$ cat config.mk
export PLATFORM = ihp-sg13g2
export DESIGN_NAME = hazard_tracker
export DESIGN_NICKNAME = d
export VERILOG_FILES = /design/src/rtl/hazard_pkg.sv /design/src/rtl/reg_match.sv /design/src/rtl/hazard_tracker.sv
export SDC_FILE = /design/constraint.sdc
export NUM_CORES = 1
export LEC_CHECK = 0
export BUFFER_PORTS_ARGS = -buffer_cell sg13g2_buf_1
export CORE_UTILIZATION = 30
export CTS_CLUSTER_DIAMETER = 200
export DETAILED_ROUTE_END_ITERATION = 10
export GPL_ROUTABILITY_DRIVEN = 1
export HOLD_SLACK_MARGIN = 0.03
export SLEW_MARGIN = 20
export SYNTH_ARGS = -nofsm -noshare
export SYNTH_HDL_FRONTEND = slang
export SYNTH_SLANG_ARGS = --single-unit
$ cat constraint.sdc
create_clock -name clk -period 3.05 [get_ports clk]
set_input_delay 0.1525 -clock clk [delete_from_list [all_inputs] [get_ports clk]]
set_output_delay 0.1525 -clock clk [all_outputs]
set_load 0.05 [all_outputs]
$ cat src/rtl/hazard_pkg.sv
// hazard_pkg: shared types and constants for the pipeline hazard tracker.
//   fwd_sel_t : operand mux select (regfile / EX result / MEM result)
//   XZR       : zero register number; never a real producer or consumer
//   REG_W     : register number width
package hazard_pkg;

    localparam int REG_W = 5;

    localparam logic [REG_W-1:0] XZR = 5'd31;

    typedef enum logic [1:0] {
        FWD_REG = 2'b00,
        FWD_EX  = 2'b01,
        FWD_MEM = 2'b10
    } fwd_sel_t;

endpackage

$ cat src/rtl/reg_match.sv
// reg_match: qualified register compare between a consumer source register
// and a tracked producer destination.
// Ports:
//   src  in  source register of the decode instruction
//   dst  in  destination register held in a pipeline shadow stage
//   wr   in  shadow stage will write dst
//   hit  out src is produced by that stage (never true for XZR)
module reg_match
    import hazard_pkg::*;
(
    input  logic [REG_W-1:0] src,
    input  logic [REG_W-1:0] dst,
    input  logic             wr,
    output logic             hit
);

    assign hit = wr && (src == dst) && (src != XZR);

endmodule

$ cat src/rtl/hazard_tracker.sv
// hazard_tracker: tracks destinations of instructions in EX and MEM and
// resolves operand hazards for the instruction in decode.
// Ports:
//   clk          in   pipeline clock
//   reset        in   asynchronous active-high clear of all tracked state
//   id_valid     in   decode slot holds a real instruction
//   id_rs1       in   first source register
//   id_rs2       in   second source register
//   id_rd        in   destination register of decode instruction
//   id_reg_write in   decode instruction writes id_rd
//   id_mem_read  in   decode instruction is a load
//   flush        in   squash decode instruction
//   fwd_a        out  operand-A select (00 regfile, 01 EX, 10 MEM)
//   fwd_b        out  operand-B select, same encoding
//   stall        out  load-use stall: hold PC and IF/ID, bubble into EX
//   stall_count  out  saturating count of stall cycles since reset
//
// Flow semantics: the decode instruction is "accepted" into EX on a rising
// edge when id_valid=1, stall=0 and flush=0; in every other cycle a bubble
// (no write, no load, rd=XZR) is captured into EX instead. The MEM shadow
// follows EX unconditionally.
module hazard_tracker
    import hazard_pkg::*;
#(
    parameter int CNT_W = 16
) (
    input  logic             clk,
    input  logic             reset,
    input  logic             id_valid,
    input  logic [4:0]       id_rs1,
    input  logic [4:0]       id_rs2,
    input  logic [4:0]       id_rd,
    input  logic             id_reg_write,
    input  logic             id_mem_read,
    input  logic             flush,
    output logic [1:0]       fwd_a,
    output logic [1:0]       fwd_b,
    output logic             stall,
    output logic [CNT_W-1:0] stall_count
);

    localparam logic [CNT_W-1:0] CNT_MAX = '1;

    // Shadow of the instruction now in EX and in MEM.
    logic [REG_W-1:0] ex_rd;
    logic             ex_wr;
    logic             ex_ld;
    logic [REG_W-1:0] mem_rd;
    logic             mem_wr;

    logic a_ex_hit, a_mem_hit, b_ex_hit, b_mem_hit;
    fwd_sel_t sel_a, sel_b;
    logic advance;

    reg_match u_a_ex  (.src(id_rs1), .dst(ex_rd),  .wr(ex_wr),  .hit(a_ex_hit));
    reg_match u_a_mem (.src(id_rs1), .dst(mem_rd), .wr(mem_wr), .hit(a_mem_hit));
    reg_match u_b_ex  (.src(id_rs2), .dst(ex_rd),  .wr(ex_wr),  .hit(b_ex_hit));
    reg_match u_b_mem (.src(id_rs2), .dst(mem_rd), .wr(mem_wr), .hit(b_mem_hit));

    // EX is checked first: the youngest producer holds the current value.
    always_comb begin
        sel_a = FWD_REG;
        sel_b = FWD_REG;
        stall = 1'b0;
        if (id_valid) begin
            if (a_ex_hit)       sel_a = FWD_EX;
            else if (a_mem_hit) sel_a = FWD_MEM;
            if (b_ex_hit)       sel_b = FWD_EX;
            else if (b_mem_hit) sel_b = FWD_MEM;
            stall = ex_ld && (a_ex_hit || b_ex_hit);
        end
    end

    assign fwd_a   = sel_a;
    assign fwd_b   = sel_b;
    assign advance = id_valid && !stall && !flush;

    always_ff @(posedge clk or posedge reset) begin
        if (reset) begin
            ex_rd  <= XZR;
            ex_wr  <= 1'b0;
            ex_ld  <= 1'b0;
            mem_rd <= XZR;
            mem_wr <= 1'b0;
        end else begin
            mem_rd <= ex_rd;
            mem_wr <= ex_wr;
            if (advance) begin
                ex_rd <= id_rd;
                ex_wr <= id_reg_write && (id_rd != XZR);
                ex_ld <= id_mem_read;
            end else begin
                ex_rd <= XZR;
                ex_wr <= 1'b0;
                ex_ld <= 1'b0;
            end
        end
    end

    always_ff @(posedge clk or posedge reset) begin
        if (reset) begin
            stall_count <= '0;
        end else if (stall && (stall_count != CNT_MAX)) begin
            stall_count <= stall_count + 1'b1;
        end
    end

endmodule

==> summary.md, run 1 <==
| Metric | Value |
|---|---|
| Status | complete, no violations |
| Worst reg-to-reg setup slack | 1630 ps |
| Final core occ | 35.90% |
| Syn_area_per_cell | 18.34 um^2 |
| Final Instance Area | 3273 um^2 |
| Max_slew headroom | 87.13% |
| Post-synth net total | 175 |
| Post-CTS resize count | 0 |
| Setup Crit Path Kind | reg -> out |
| GPL Wtd Cong | 0.4780 |
| TNS Setup | 0 ps |
| I/O Buffers | 41 |
| Critical path arrival | 1450 ps |
| Clock transition at path regs | 40 ps |
| I/O pin total | 42 |
| Net Sw Frac | 15.49% |
| DIE AREA | 17430 um^2 |
| Drt first pass iters | 4 |
| Peak VDD IR | 0.001359 V |
| Postcts setup bufs | 0 |
| Worst hold path stage count | 2 |
| Wire length per cell | 25.00 um |
| Worst setup path end | stall |
| Max-fanout violation count | 0 |
| Hold_sp | id_rd[1] |
| Worst slew pin tran | 322.6 ps |
| Critical path's slowest cell | dfrbpq_1 |
| First-pass GRT wire length | 8424 um |
| Layout area overhead | 15.86% |
| DR DRC count | 0 |
| Ratio of cells with drive above 1 in the final layout | 6.161% |
| Gr usage total | 4.479% |
| Clock buffer depth | 2 |
| Clock Power Share | 26.5% |
| DIE WIDTH | 132.0 um |
| # setup viols final | 0 |
| CP dominant cell by count | buf_1 |
| Die height | 132.0 um |
| NetSw | 118.1 uW |
| Clk Latency, worst-skew pair | 220 ps |
| Worst Path Max Fanout | 8 |
| Initial Utilization | 30.99% |
| Combinational Power Share | 5.0% |
| Crit path depth | 6 |
| Flop pwr share | 68.5% |
| Vias in the first global route | 1320 |
| Tap cells | 0 |
| Worst Hold Class | in -> reg |
| Hold Fails Final Rpt | 0 |
| Hold Buf Count CTS | 0 |
| Largest net degree at the start of global routing | 9 |
| Worst R2R End | stall_count[4]$_DFFE_PP0P_ |
| Crit path from | ex_rd[1]$_DFF_PP1_ |
| Crit-path cells | nand2b_1, a221oi_1, a22oi_1, buf_1, nor2_1, buf_1 |
| GRT Residual Overflow | 0 |
| CTS tree | done |
| Sinks on the clock net | 29 |
| Num rows | 25 |
| Vias | 1222 |
| Worst setup SP type | flop |
| Max Fclk | 624.4 MHz |
| Delay-heaviest family, CP | compound AO/OA/AOI/OAI gates |
| Initial antenna violation count | 0 |
| Synthesized flop and latch total | 29 |
| PwrDens | 233.0 nW/um^2 |
| Detailed Place HPWL | 4294 um |
| Reg2Reg Depth | 6 |
| MaxCap Viol Count | 0 |
| Placeable Area | 9117 um^2 |
| Total CTS buffers | 9 |
| Placement Cell Area | 3126 um^2 |
| Final Max Slew Viols | 0 |
| Ant diodes | 0 |
| ANT nets after route | 0 |
| Worst endpoint required time | 2900 ps |
| Final nets | 231 |
| H-tree depth | 3 |
| RSZ-0062 raised after global routing | no |
| Clk root buf | buf_4 |
| Mapped Area | 2825 um^2 |
| Worst clock skew | 2.748 ps |
| DRT iter0 DRCs | 50 |
| Synth warn | 1 |
| Final Cycle Share | 52.51% |
| Worst path bufs/invs | 2 |
| Sequential area share after synthesis | 50.29% |
| Period minus WS final | 1601 ps |
| Leakage Power | 0.3720 uW |
| Internal power | 644.1 uW |
| Via/cell ratio | 5.791 |
| Cell variety after synth | 28 |
| Reg2Reg Launch Point | ex_rd[1]$_DFF_PP1_ |
| CP Capture Type | output port |
| Final WL | 5276 um |
| Crit-path max cell delay | 220 ps |
| Cells after Synth | 154 |
==> power by group through the flow <==
stage / logic, uW / clock network, uW / registers (uW)
after floorplan: 22.5 / 0 / 527
after global placement: 38.0 / 0 / 528
after detailed placement: 38.7 / 0 / 528
after CTS: 38.9 / 206 / 522
after global routing: 43.2 / 225 / 522
final: 38.5 / 202 / 522
==> layout make-up <==
cell class | count | area (um^2)
multi-input cells | 115 | 1317
fillers | 606 | 5844
repair buffers | 49 | 355.6
inverters | 6 | 32.66
clock buffers | 9 | 130.6
flip-flops and latches | 29 | 1421
clock inverters | 3 | 16.33
==> through the flow <==
| step | worst slack, ps | hold slack (ps) | std cells | total power (uW) |
|---|---|---|---|---|
| 3_3_place_gp | 1637 | 233.7 | 199 | 565.6 |
| 4_1_cts | 1434 | 54.87 | 211 | 767.3 |
| 5_1_grt | 1308 | 41.22 | 211 | 790.1 |
| 3_5_place_dp | 1629 | 236.2 | 199 | 566.4 |
| 6_report | 1449 | 63.45 | 211 | 762.5 |
| 2_1_floorplan | 1768 | 208.4 | 154 | 549.3 |
==> placed cells by master, fill, tap and decap left out <==
cell type | Yosys | layout
a21o_1 | 3 | 3
a21oi_1 | 2 | 2
a221oi_1 | 2 | 2
a22oi_1 | 1 | 1
and2_1 | 5 | 5
and4_1 | 3 | 3
and4_2 | 1 | 1
buf_1 | 1 | 49
buf_4 | 1 | 9
dfrbpq_1 | 29 | 29
inv_1 | 6 | 9
mux2_1 | 2 | 2
nand2_1 | 11 | 11
nand2b_1 | 5 | 5
nand3_1 | 4 | 4
nand3b_1 | 2 | 2
nand4_1 | 9 | 9
nor2_1 | 11 | 11
nor2b_1 | 2 | 2
nor3_1 | 8 | 8
nor4_1 | 7 | 7
nor4_2 | 3 | 3
o21ai_1 | 2 | 2
or4_1 | 1 | 1
xnor2_1 | 17 | 17
xor2_1 | 14 | 14
==> flip-flops by register name, summed over array words and instances (netlist names) <==
name,flops
mem_wr,1
mem_rd,5
ex_rd,5
ex_wr,1
stall_count,16
ex_ld,1
==> logic make-up (layout without fill, tap and decap cells) <==
group | count (synthesis) | in the layout | share of synthesized area (%)
AND/OR/NAND/NOR | 72 | 72 | 25.37
AO/OA/AOI/OAI | 10 | 10 | 4.045
XOR/XNOR | 31 | 31 | 15.93
multiplexers | 2 | 2 | 1.285
flip-flops | 29 | 29 | 50.29
buffers and inverters | 10 | 67 | 3.083
==> cell usage after synthesis (all sizes together) <==
cell,count,share of area [%]
nand3b,2,0.90
nor2b,2,0.64
or4,1,0.51
nand4,9,3.5
dfrbpq,29,50
xor2,14,7.2
o21ai,2,0.64
buf,4,1.9
nand2,11,2.8
a221oi,2,1.0
and2,5,1.6
a21oi,2,0.64
inv,6,1.2
and4,4,2.1
nor3,8,2.6
a22oi,1,0.38
nor4,10,5.0
xnor2,17,8.7
nor2,11,2.8
a21o,3,1.3
nand2b,5,1.6
mux2,2,1.3
nand3,4,1.3
==> routing by layer <==
metal / vias to the layer above / GRT usage (%) / wire length (um)
Metal5: - / 0 / 0
Metal4: 0 / 0 / 44
Metal3: 11 / 6.623 / 2313
Metal2: 538 / 11.98 / 2918
Metal1: 673 / - / -
==> worst min path at each step <==
stage                           to
2_1_floorplan   ex_rd[0]$_DFF_PP1_
3_5_place_dp   mem_rd[2]$_DFF_PP1_
5_1_grt         ex_rd[3]$_DFF_PP1_
3_3_place_gp   mem_rd[2]$_DFF_PP1_
6_report        ex_rd[1]$_DFF_PP1_
4_1_cts         ex_rd[4]$_DFF_PP1_
==> worst reg2reg max path: cells and delay by family, from the launching register on <==
kind	cells	stage delay (ps)
buffers and inverters	1	190
XOR/XNOR	1	150
flip-flops	1	220
AO/OA/AOI/OAI	2	420
AND/OR/NAND/NOR	2	320
No activity file was read; power rests on OpenSTA's default activity.
==> inputs of run 2 (changes only) <==
clock period = 1.55 ns   (was 3.05 ns; I/O delays follow)
==> run 2 against run 1 <==
Compared with the run above:
- critical path depth grew 1
- sequential share of layout area is 1.9 points lower
- clock skew is 2.9 ps higher
- via count increased by 4.6%
- cell count increased by 5.2%
- first-iteration DRC count down 36%
- register-to-register slack worse by 1500 ps
- total power up 98%
- routed wire length is 2.4% higher
- global-route usage is 0.15 points higher
- combinational power rose by 130%
- sequential power grew 97%
- critical endpoint unchanged
==> summary.md, run 2 (synthesized netlist as in run 1, its figures left out) <==
| Metric | Value |
|---|---|
| Worst reg-to-reg setup slack | 160 ps (-1470 ps) |
| Vias | 1278 (+4.6%) |
| Vias in the first global route | 1347 (+2.0%) |
| Worst Path Max Fanout | 8 (unchanged) |
| Final WL | 5405 um (+2.4%) |
| DIE AREA | 17430 um^2 (unchanged) |
| PwrDens | 441.1 nW/um^2 (+89%) |
| Layout area overhead | 21.26% |
| TNS Setup | 0 ps (unchanged) |
| Max-fanout violation count | 0 (unchanged) |
| RSZ-0062 raised after global routing | no |
| Peak VDD IR | 0.003716 V (+170%) |
| Most common cell after layout, fill and taps aside | buf_1 |
| Power Total | 1511 uW (+98%) |
| Period minus WS final | 1422 ps |
| Clock transition at path regs | 40 ps (about the same) |
| CP Capture Type | output port |
| DIE WIDTH | 132.0 um (unchanged) |
| Crit path from | ex_rd[0]$_DFF_PP1_ |
| Critical path's slowest cell | dfrbpq_1 |
| # setup viols final | 0 (unchanged) |
| Ratio of cells with drive above 1 in the final layout | 6.757% (+0.60 points) |
| First-pass GRT wire length | 8748 um (+3.8%) |
| Via/cell ratio | 5.757 (-0.60%) |
| Ant diodes | 0 (unchanged) |
| Wire length per cell | 24.35 um (-2.6%) |
| Hold Fails Final Rpt | 0 (unchanged) |
| Final nets | 242 (+4.8%) |
| CTS tree | done |
| Hold slack final | 165.3 ps (+101.9 ps) |
| Status | complete, no violations |
| Internal power | 1277 uW (+98%) |
| Worst Hold Class | in -> async |
| GPL Wtd Cong | 0.4767 (-0.27%) |
| Leakage Power | 0.3649 uW (-1.9%) |
| Sinks on the clock net | 29 (unchanged) |
| Clk root buf | buf_4 |
| Net Sw Frac | 15.44% (-0.047 points) |
| Placeable Area | 9117 um^2 (unchanged) |
| Final Max Slew Viols | 0 (unchanged) |
| Max_slew headroom | 87.40% (+0.26 points) |
| Setup ws final | 128.0 ps (-1321 ps) |
| I/O pin total | 42 (unchanged) |
| Worst endpoint required time | 1470 ps (-1430 ps) |
| Crit-path max cell delay | 200 ps (-20 ps) |
| Initial antenna violation count | 0 (unchanged) |
| Largest register FFs | 16 (unchanged) |
| GRT Residual Overflow | 0 (unchanged) |
| ANT nets after route | 0 (unchanged) |
| Placement Cell Area | 3148 um^2 (+0.70%) |
| Final Cycle Share | 91.74% |
| Final Instance Area | 3426 um^2 (+4.7%) |
| Initial Utilization | 30.99% (unchanged) |
| Flop pwr share | 68.0% (-0.5 points) |
| I/O Buffers | 41 (unchanged) |
| Clock Power Share | 26.2% (-0.3 points) |
| NetSw | 233.3 uW (+98%) |
| Crit-path cells | xnor2_1, nor4_2, a22oi_1, buf_2, buf_1, nor2_1, buf_4 |
| Combinational Power Share | 5.8% (+0.8 points) |
| Max Fclk | 703.2 MHz |
| Largest Register | stall_count |
| Largest net degree at the start of global routing | 9 (unchanged) |
| DR DRC count | 0 (unchanged) |
| Setup Crit Path Kind | reg -> out |
| Pre-CTS setup slack | 190.2 ps (-1439 ps) |
| Drt first pass iters | 4 (unchanged) |
| Reg2Reg Depth | 6 (unchanged) |
| Clock buffer depth | 2 (unchanged) |
| Die height | 132.0 um (unchanged) |
| Critical path arrival | 1340 ps (-110 ps) |
| Gr usage total | 4.624% (+0.15 points) |
| Clk Latency, worst-skew pair | 220 ps (about the same) |
| Reg2Reg Launch Point | stall_count[1]$_DFFE_PP0P_ |
| Num rows | 25 (unchanged) |
| Worst slew pin tran | 316.0 ps (-6.585 ps) |
| Detailed Place HPWL | 4379 um (+2.0%) |
| Total CTS buffers | 9 (unchanged) |
| MaxCap Viol Count | 0 (unchanged) |
| Tap cells | 0 (unchanged) |
| H-tree depth | 3 (unchanged) |
| Commonest non-fill, non-tap cells in the layout | 51 x buf_1, 29 x dfrbpq_1, 17 x xnor2_1 |
| Worst clock skew | 5.658 ps (+2.910 ps) |
| Top flop regs | stall_count: 16 flops, ex_rd: 5 flops, mem_rd: 5 flops |
| Worst R2R End | stall_count[6]$_DFFE_PP0P_ |
| Worst setup path end | stall |
| Worst setup SP type | flop |
| DRT iter0 DRCs | 32 (-36%) |
==> run 2: changes by cell type in the layout (fill, tap and decap cells not counted) <==
cell / previous run / this run
dlygate4sd3_1: 0 / 7
buf_4: 9 / 10
buf_2: 0 / 1
buf_1: 49 / 51
==> run 2: how the worst min path moves through the flow <==
stage                        start                 end  slack (ps)
final                        reset  ex_rd[3]$_DFF_PP1_         170
after CTS                    reset  ex_rd[3]$_DFF_PP1_         170
after global placement    id_rd[3]  ex_rd[3]$_DFF_PP1_         210
after detailed placement  id_rd[0]  ex_rd[0]$_DFF_PP1_         210
after global routing         reset  ex_rd[3]$_DFF_PP1_         180
after floorplan           id_rd[0]  ex_rd[0]$_DFF_PP1_         130
==> run 2: repair_timing <==
action                     in CTS  in global routing
gates cloned                    0                  0
hold endpoints to repair        7                  0
setup buffers                   0                  1
gates resized for setup         1                  2
setup endpoints to repair       1                  1
hold buffers                    7                  0
==> run 2: per-stage QoR <==
stage          cells  utilization [%]
4_1_cts          221            37.41
6_report         222            37.57
5_1_grt          222            37.57
2_1_floorplan    154                -
3_5_place_dp     202            34.53
3_3_place_gp     202            34.53
==> run 2: power groups by stage <==
| stage | combinational, uW | clock, uW | sequential (uW) |
|---|---|---|---|
| floorplan | 44.3 | 0 | 1040 |
| global route | 97.7 | 442 | 1030 |
| finish | 87.7 | 396 | 1030 |
| CTS | 88.1 | 409 | 1030 |
| global placement | 76.1 | 0 | 1040 |
| detailed placement | 77.0 | 0 | 1040 |
==> run 2: routing by layer <==
metal | vias to the layer above | track usage, % | routed length [um]
Metal5 | - | 0 | 14
Metal4 | 2 | 0 | 71
Metal3 | 11 | 6.927 | 2342
Metal2 | 567 | 12.25 | 2975
Metal1 | 698 | - | -
==> run 2: area by class of cell <==
class / instances / area [um^2]
clock inverter: 3 / 16.33
sequential: 29 / 1421
fill: 603 / 5692
timing repair buffer: 60 / 508.0
multi-input combinational: 115 / 1317
inverter: 6 / 32.66
clock buffer: 9 / 130.6
==> run 2: worst max-delay path: cells and delay by family (launching register included) <==
family,cells,cell delay (ps)
AO/OA/AOI/OAI,1,120
XOR/XNOR,1,140
buffers and inverters,3,400
flip-flops,1,200
AND/OR/NAND/NOR,2,260
==> inputs of run 3 (changes only) <==
ABC_AREA = 1   (was unset)
==> run 3 against run 2 <==
Compared with the run above:
- cell count grew 30%
- register-to-register slack lost 80 ps
- clock power grew 10%
- critical path type is now reg -> reg
- critical endpoint is now stall_count[11]$_DFFE_PP0P_
- largest power group unchanged
==> summary.md, run 3 <==
| Metric | Value |
|---|---|
| Status | complete, no violations |
| DIE AREA | 18170 um^2 (+4.2%) |
| Via/cell ratio | 5.218 (-9.4%) |
| Critical path arrival | 1570 ps (+230 ps) |
| Register area | 1428 um^2 (+0.51%) |
| Gr usage total | 4.848% (+0.22 points) |
| Multiplexer share of the synthesized area | 0% (-1.3 points) |
| I/O pin total | 42 (unchanged) |
| Cells after Synth | 198 (+29%) |
| H-tree depth | 3 (unchanged) |
| Clock transition at path regs | 40 ps (about the same) |
| Sinks on the clock net | 29 (unchanged) |
| Synthesized flop and latch total | 29 (unchanged) |
| Largest family of logic cells by synthesized area | simple AND/OR/NAND/NOR gates |
| Ant diodes | 0 (unchanged) |
| Commonest non-fill, non-tap cells in the layout | 67 x buf_1, 30 x inv_1, 28 x nand2_2 |
| Largest register FFs | 16 (unchanged) |
| ANT nets after route | 0 (unchanged) |
| Setup Crit Path Kind | reg -> reg |
| Max-fanout violation count | 0 (unchanged) |
| Simple-Gate Fraction of Synth Area | 33.03% (+7.7 points) |
| CP Capture Type | flop |
| Crit-path max cell delay | 200 ps (about the same) |
| TNS Setup | 0 ps (unchanged) |
| Clock buffer depth | 2 (unchanged) |
| Cell variety after synth | 23 (-18%) |
| Tap cells | 0 (unchanged) |
| Max_slew headroom | 90.77% (+3.4 points) |
| Largest Register | stall_count |
| Worst clock skew | 7.445 ps (+1.787 ps) |
| Worst endpoint required time | 1650 ps (+180 ps) |
| CP dominant cell by count | nand2_2 |
| Crit-path cells | nand2_2, nor3_2, nand4_1, nor3_2, nand3_1, nor3_2, nand3_1, buf_4, nand2_2, buf_2, nand2_2, nand2_2 |
| Ratio of cells with drive above 1 in the final layout | 18.34% (+12 points) |
| Post-synth top flop | dfrbpq_1 |
| Compound-gate portion of the synthesized area | 5.218% (+1.2 points) |
| Area of the multi-input gates | 1397 um^2 (+6.1%) |
| Clk root buf | buf_4 |
| DRT iter0 DRCs | 60 (+88%) |
| Initial antenna violation count | 0 (unchanged) |
| Worst slew pin tran | 231.5 ps (-84.47 ps) |
| Synth area leader | dfrbpq_1 |
| First-pass GRT wire length | 9460 um (+8.1%) |
| Hold Fails Final Rpt | 0 (unchanged) |
| Final nets | 305 (+26%) |
| Num rows | 26 (+4.0%) |
| Vias in the first global route | 1513 (+12%) |
| Commonest cells post-synth | 29 x dfrbpq_1, 27 x inv_1, 24 x nand2_1 |
| Post-synth net total | 219 (+25%) |
| Vias | 1508 (+18%) |
| GPL Wtd Cong | 0.4938 (+3.6%) |
| Final Cycle Share | 94.95% (+3.2 points) |
| Period minus WS final | 1472 ps (+49.61 ps) |
| GRT Residual Overflow | 0 (unchanged) |
| Delay-heaviest family, CP | simple AND/OR/NAND/NOR gates |
| DR DRC count | 0 (unchanged) |
| Most common cell after layout, fill and taps aside | buf_1 |
| Initial Utilization | 30.60% (-0.38 points) |
| Peak VDD IR | 0.002418 V (-35%) |
| Power Total | 1546 uW (+2.3%) |
| Post-synthesis xor/xnor area fraction | 7.772% (-8.2 points) |
| MaxCap Viol Count | 0 (unchanged) |
| Total CTS buffers | 9 (unchanged) |
| Max Fclk | 679.5 MHz (-3.4%) |
| Top flop regs | stall_count: 16 flops, ex_rd: 5 flops, mem_rd: 5 flops |
| Clk Latency, worst-skew pair | 220 ps (about the same) |
| Synth warn | 1 (unchanged) |
| Final WL | 6081 um (+13%) |
| RSZ-0062 raised after global routing | yes |
| Sequential area share after synthesis | 47.54% (-2.7 points) |
| Yosys top cell area share | 47.54% (-2.7 points) |
| Fill cell count | 640 (+6.1%) |
| Drt first pass iters | 4 (unchanged) |
| Syn_area_per_cell | 15.09 um^2 (-18%) |
| Detailed Place HPWL | 4582 um (+4.6%) |
| Final Max Slew Viols | 0 (unchanged) |
| Largest net degree at the start of global routing | 9 (unchanged) |
| Die height | 134.8 um (+2.1%) |
| Leakage Power | 0.3842 uW (+5.3%) |
| Layout area overhead | 28.42% |
| Worst setup SP type | flop |
| # setup viols final | 0 (unchanged) |
| CTS tree | done |
| Critical path's slowest cell | dfrbpq_2 |
| Worst path bufs/invs | 2 (-1) |
| DIE WIDTH | 134.8 um (+2.1%) |
| Mapped Area | 2988 um^2 (+5.8%) |
| Synth area leaders | dfrbpq_1 48%, nand2_2 8.0%, nand3_1 6.4% |
| I/O Buffers | 41 (unchanged) |
| Wire length per cell | 21.04 um (-14%) |
| Most numerous cell in the Yosys netlist | dfrbpq_1 |
| Worst Path Max Fanout | 6 (-2) |
| Worst Hold Class | in -> reg |
| Placeable Area | 9765 um^2 (+7.1%) |
| PwrDens | 402.9 nW/um^2 (-8.7%) |
==> run 3: cell count changes after synthesis, moves of 4 or more <==
| cell | delta |
|---|---|
| xnor2_1 | -13 |
| o21ai_1 | +4 |
| a21oi_1 | +4 |
| inv_1 | +21 |
| nor2b_1 | +6 |
| nand2_1 | +13 |
| nand3_1 | +17 |
| nor3_1 | -5 |
| nor4_1 | -5 |
| nand2_2 | +22 |
| and2_1 | -4 |
| nand4_1 | -4 |
==> run 3: cells by family (layout without fill, tap and decap cells) <==
family,Yosys count,count (layout)
XOR/XNOR,16,16
flip-flops,29,29
AO/OA/AOI/OAI,16,16
buffers and inverters,30,121
AND/OR/NAND/NOR,107,107
==> run 3: area by class of cell <==
type,instances,area share [%]
flip-flops and latches,29,37.21
multi-input cells,139,36.41
clock buffers,13,4.161
repair buffers,78,17.97
clock inverters,3,0.4255
inverters,27,3.830
==> run 3: through the flow <==
stage	util (%)	worst slack (ps)	hold WS, ps	std cells	cell area (um^2)
CTS	37.63	9.853	113.3	276	3674
global placement	34.54	90.86	210.9	252	3373
global route	39.30	-89.68	138.8	289	3837
floorplan	-	-200.0	133.4	198	2996
detailed placement	34.54	33.04	214.0	252	3373
finish	39.30	78.35	122.1	289	3837
==> run 3: tightest hold or removal path, stage by stage <==
cell and delay [ps]:
buf_1 50, nor2b_1 30, nand2b_1 100, nor2b_1 50
==> run 3: per-layer routing <==
layer | global-route usage, % | routed length (um) | part of all wire (%)
Metal2 | 12.59 | 3530 | 58
Metal3 | 7.408 | 2511 | 41
Metal4 | 0 | 39 | 0.64
Metal5 | 0 | 0 | 0
==> run 3: path summary, 6_finish.rpt <==
kind / from / endpoint / slack, ps / cells after the start
min in group asynchronous: reset / stall_count[14]$_DFFE_PP0P_ / 180 / 2
max in group asynchronous: reset / ex_rd[2]$_DFF_PP1_ / 950 / 4
setup reg to reg: stall_count[0]$_DFFE_PP0P_ / stall_count[11]$_DFFE_PP0P_ / 80 / 12
hold / removal: flush / ex_ld$_DFF_PP0_ / 120 / 4
hold reg to reg: ex_rd[2]$_DFF_PP1_ / mem_rd[2]$_DFF_PP1_ / 220 / 0
setup / recovery: stall_count[0]$_DFFE_PP0P_ / stall_count[11]$_DFFE_PP0P_ / 80 / 12
==> run 3: report_power, final <==
| group | switching (uW) | internal (uW) | total, uW |
|---|---|---|---|
| Combinational | 44.4 | 38.5 | 82.9 |
| Clock | 190 | 246 | 437 |
| Sequential | 6.82 | 1020 | 1030 |
==> run 3: what timing repair did <==
item	4_1_cts	5_1_grt
setup buffers	1	13
hold endpoints to repair	7	0
setup endpoints to repair	1	17
hold buffers	7	0
resized for setup	1	14
pin swaps	1	6
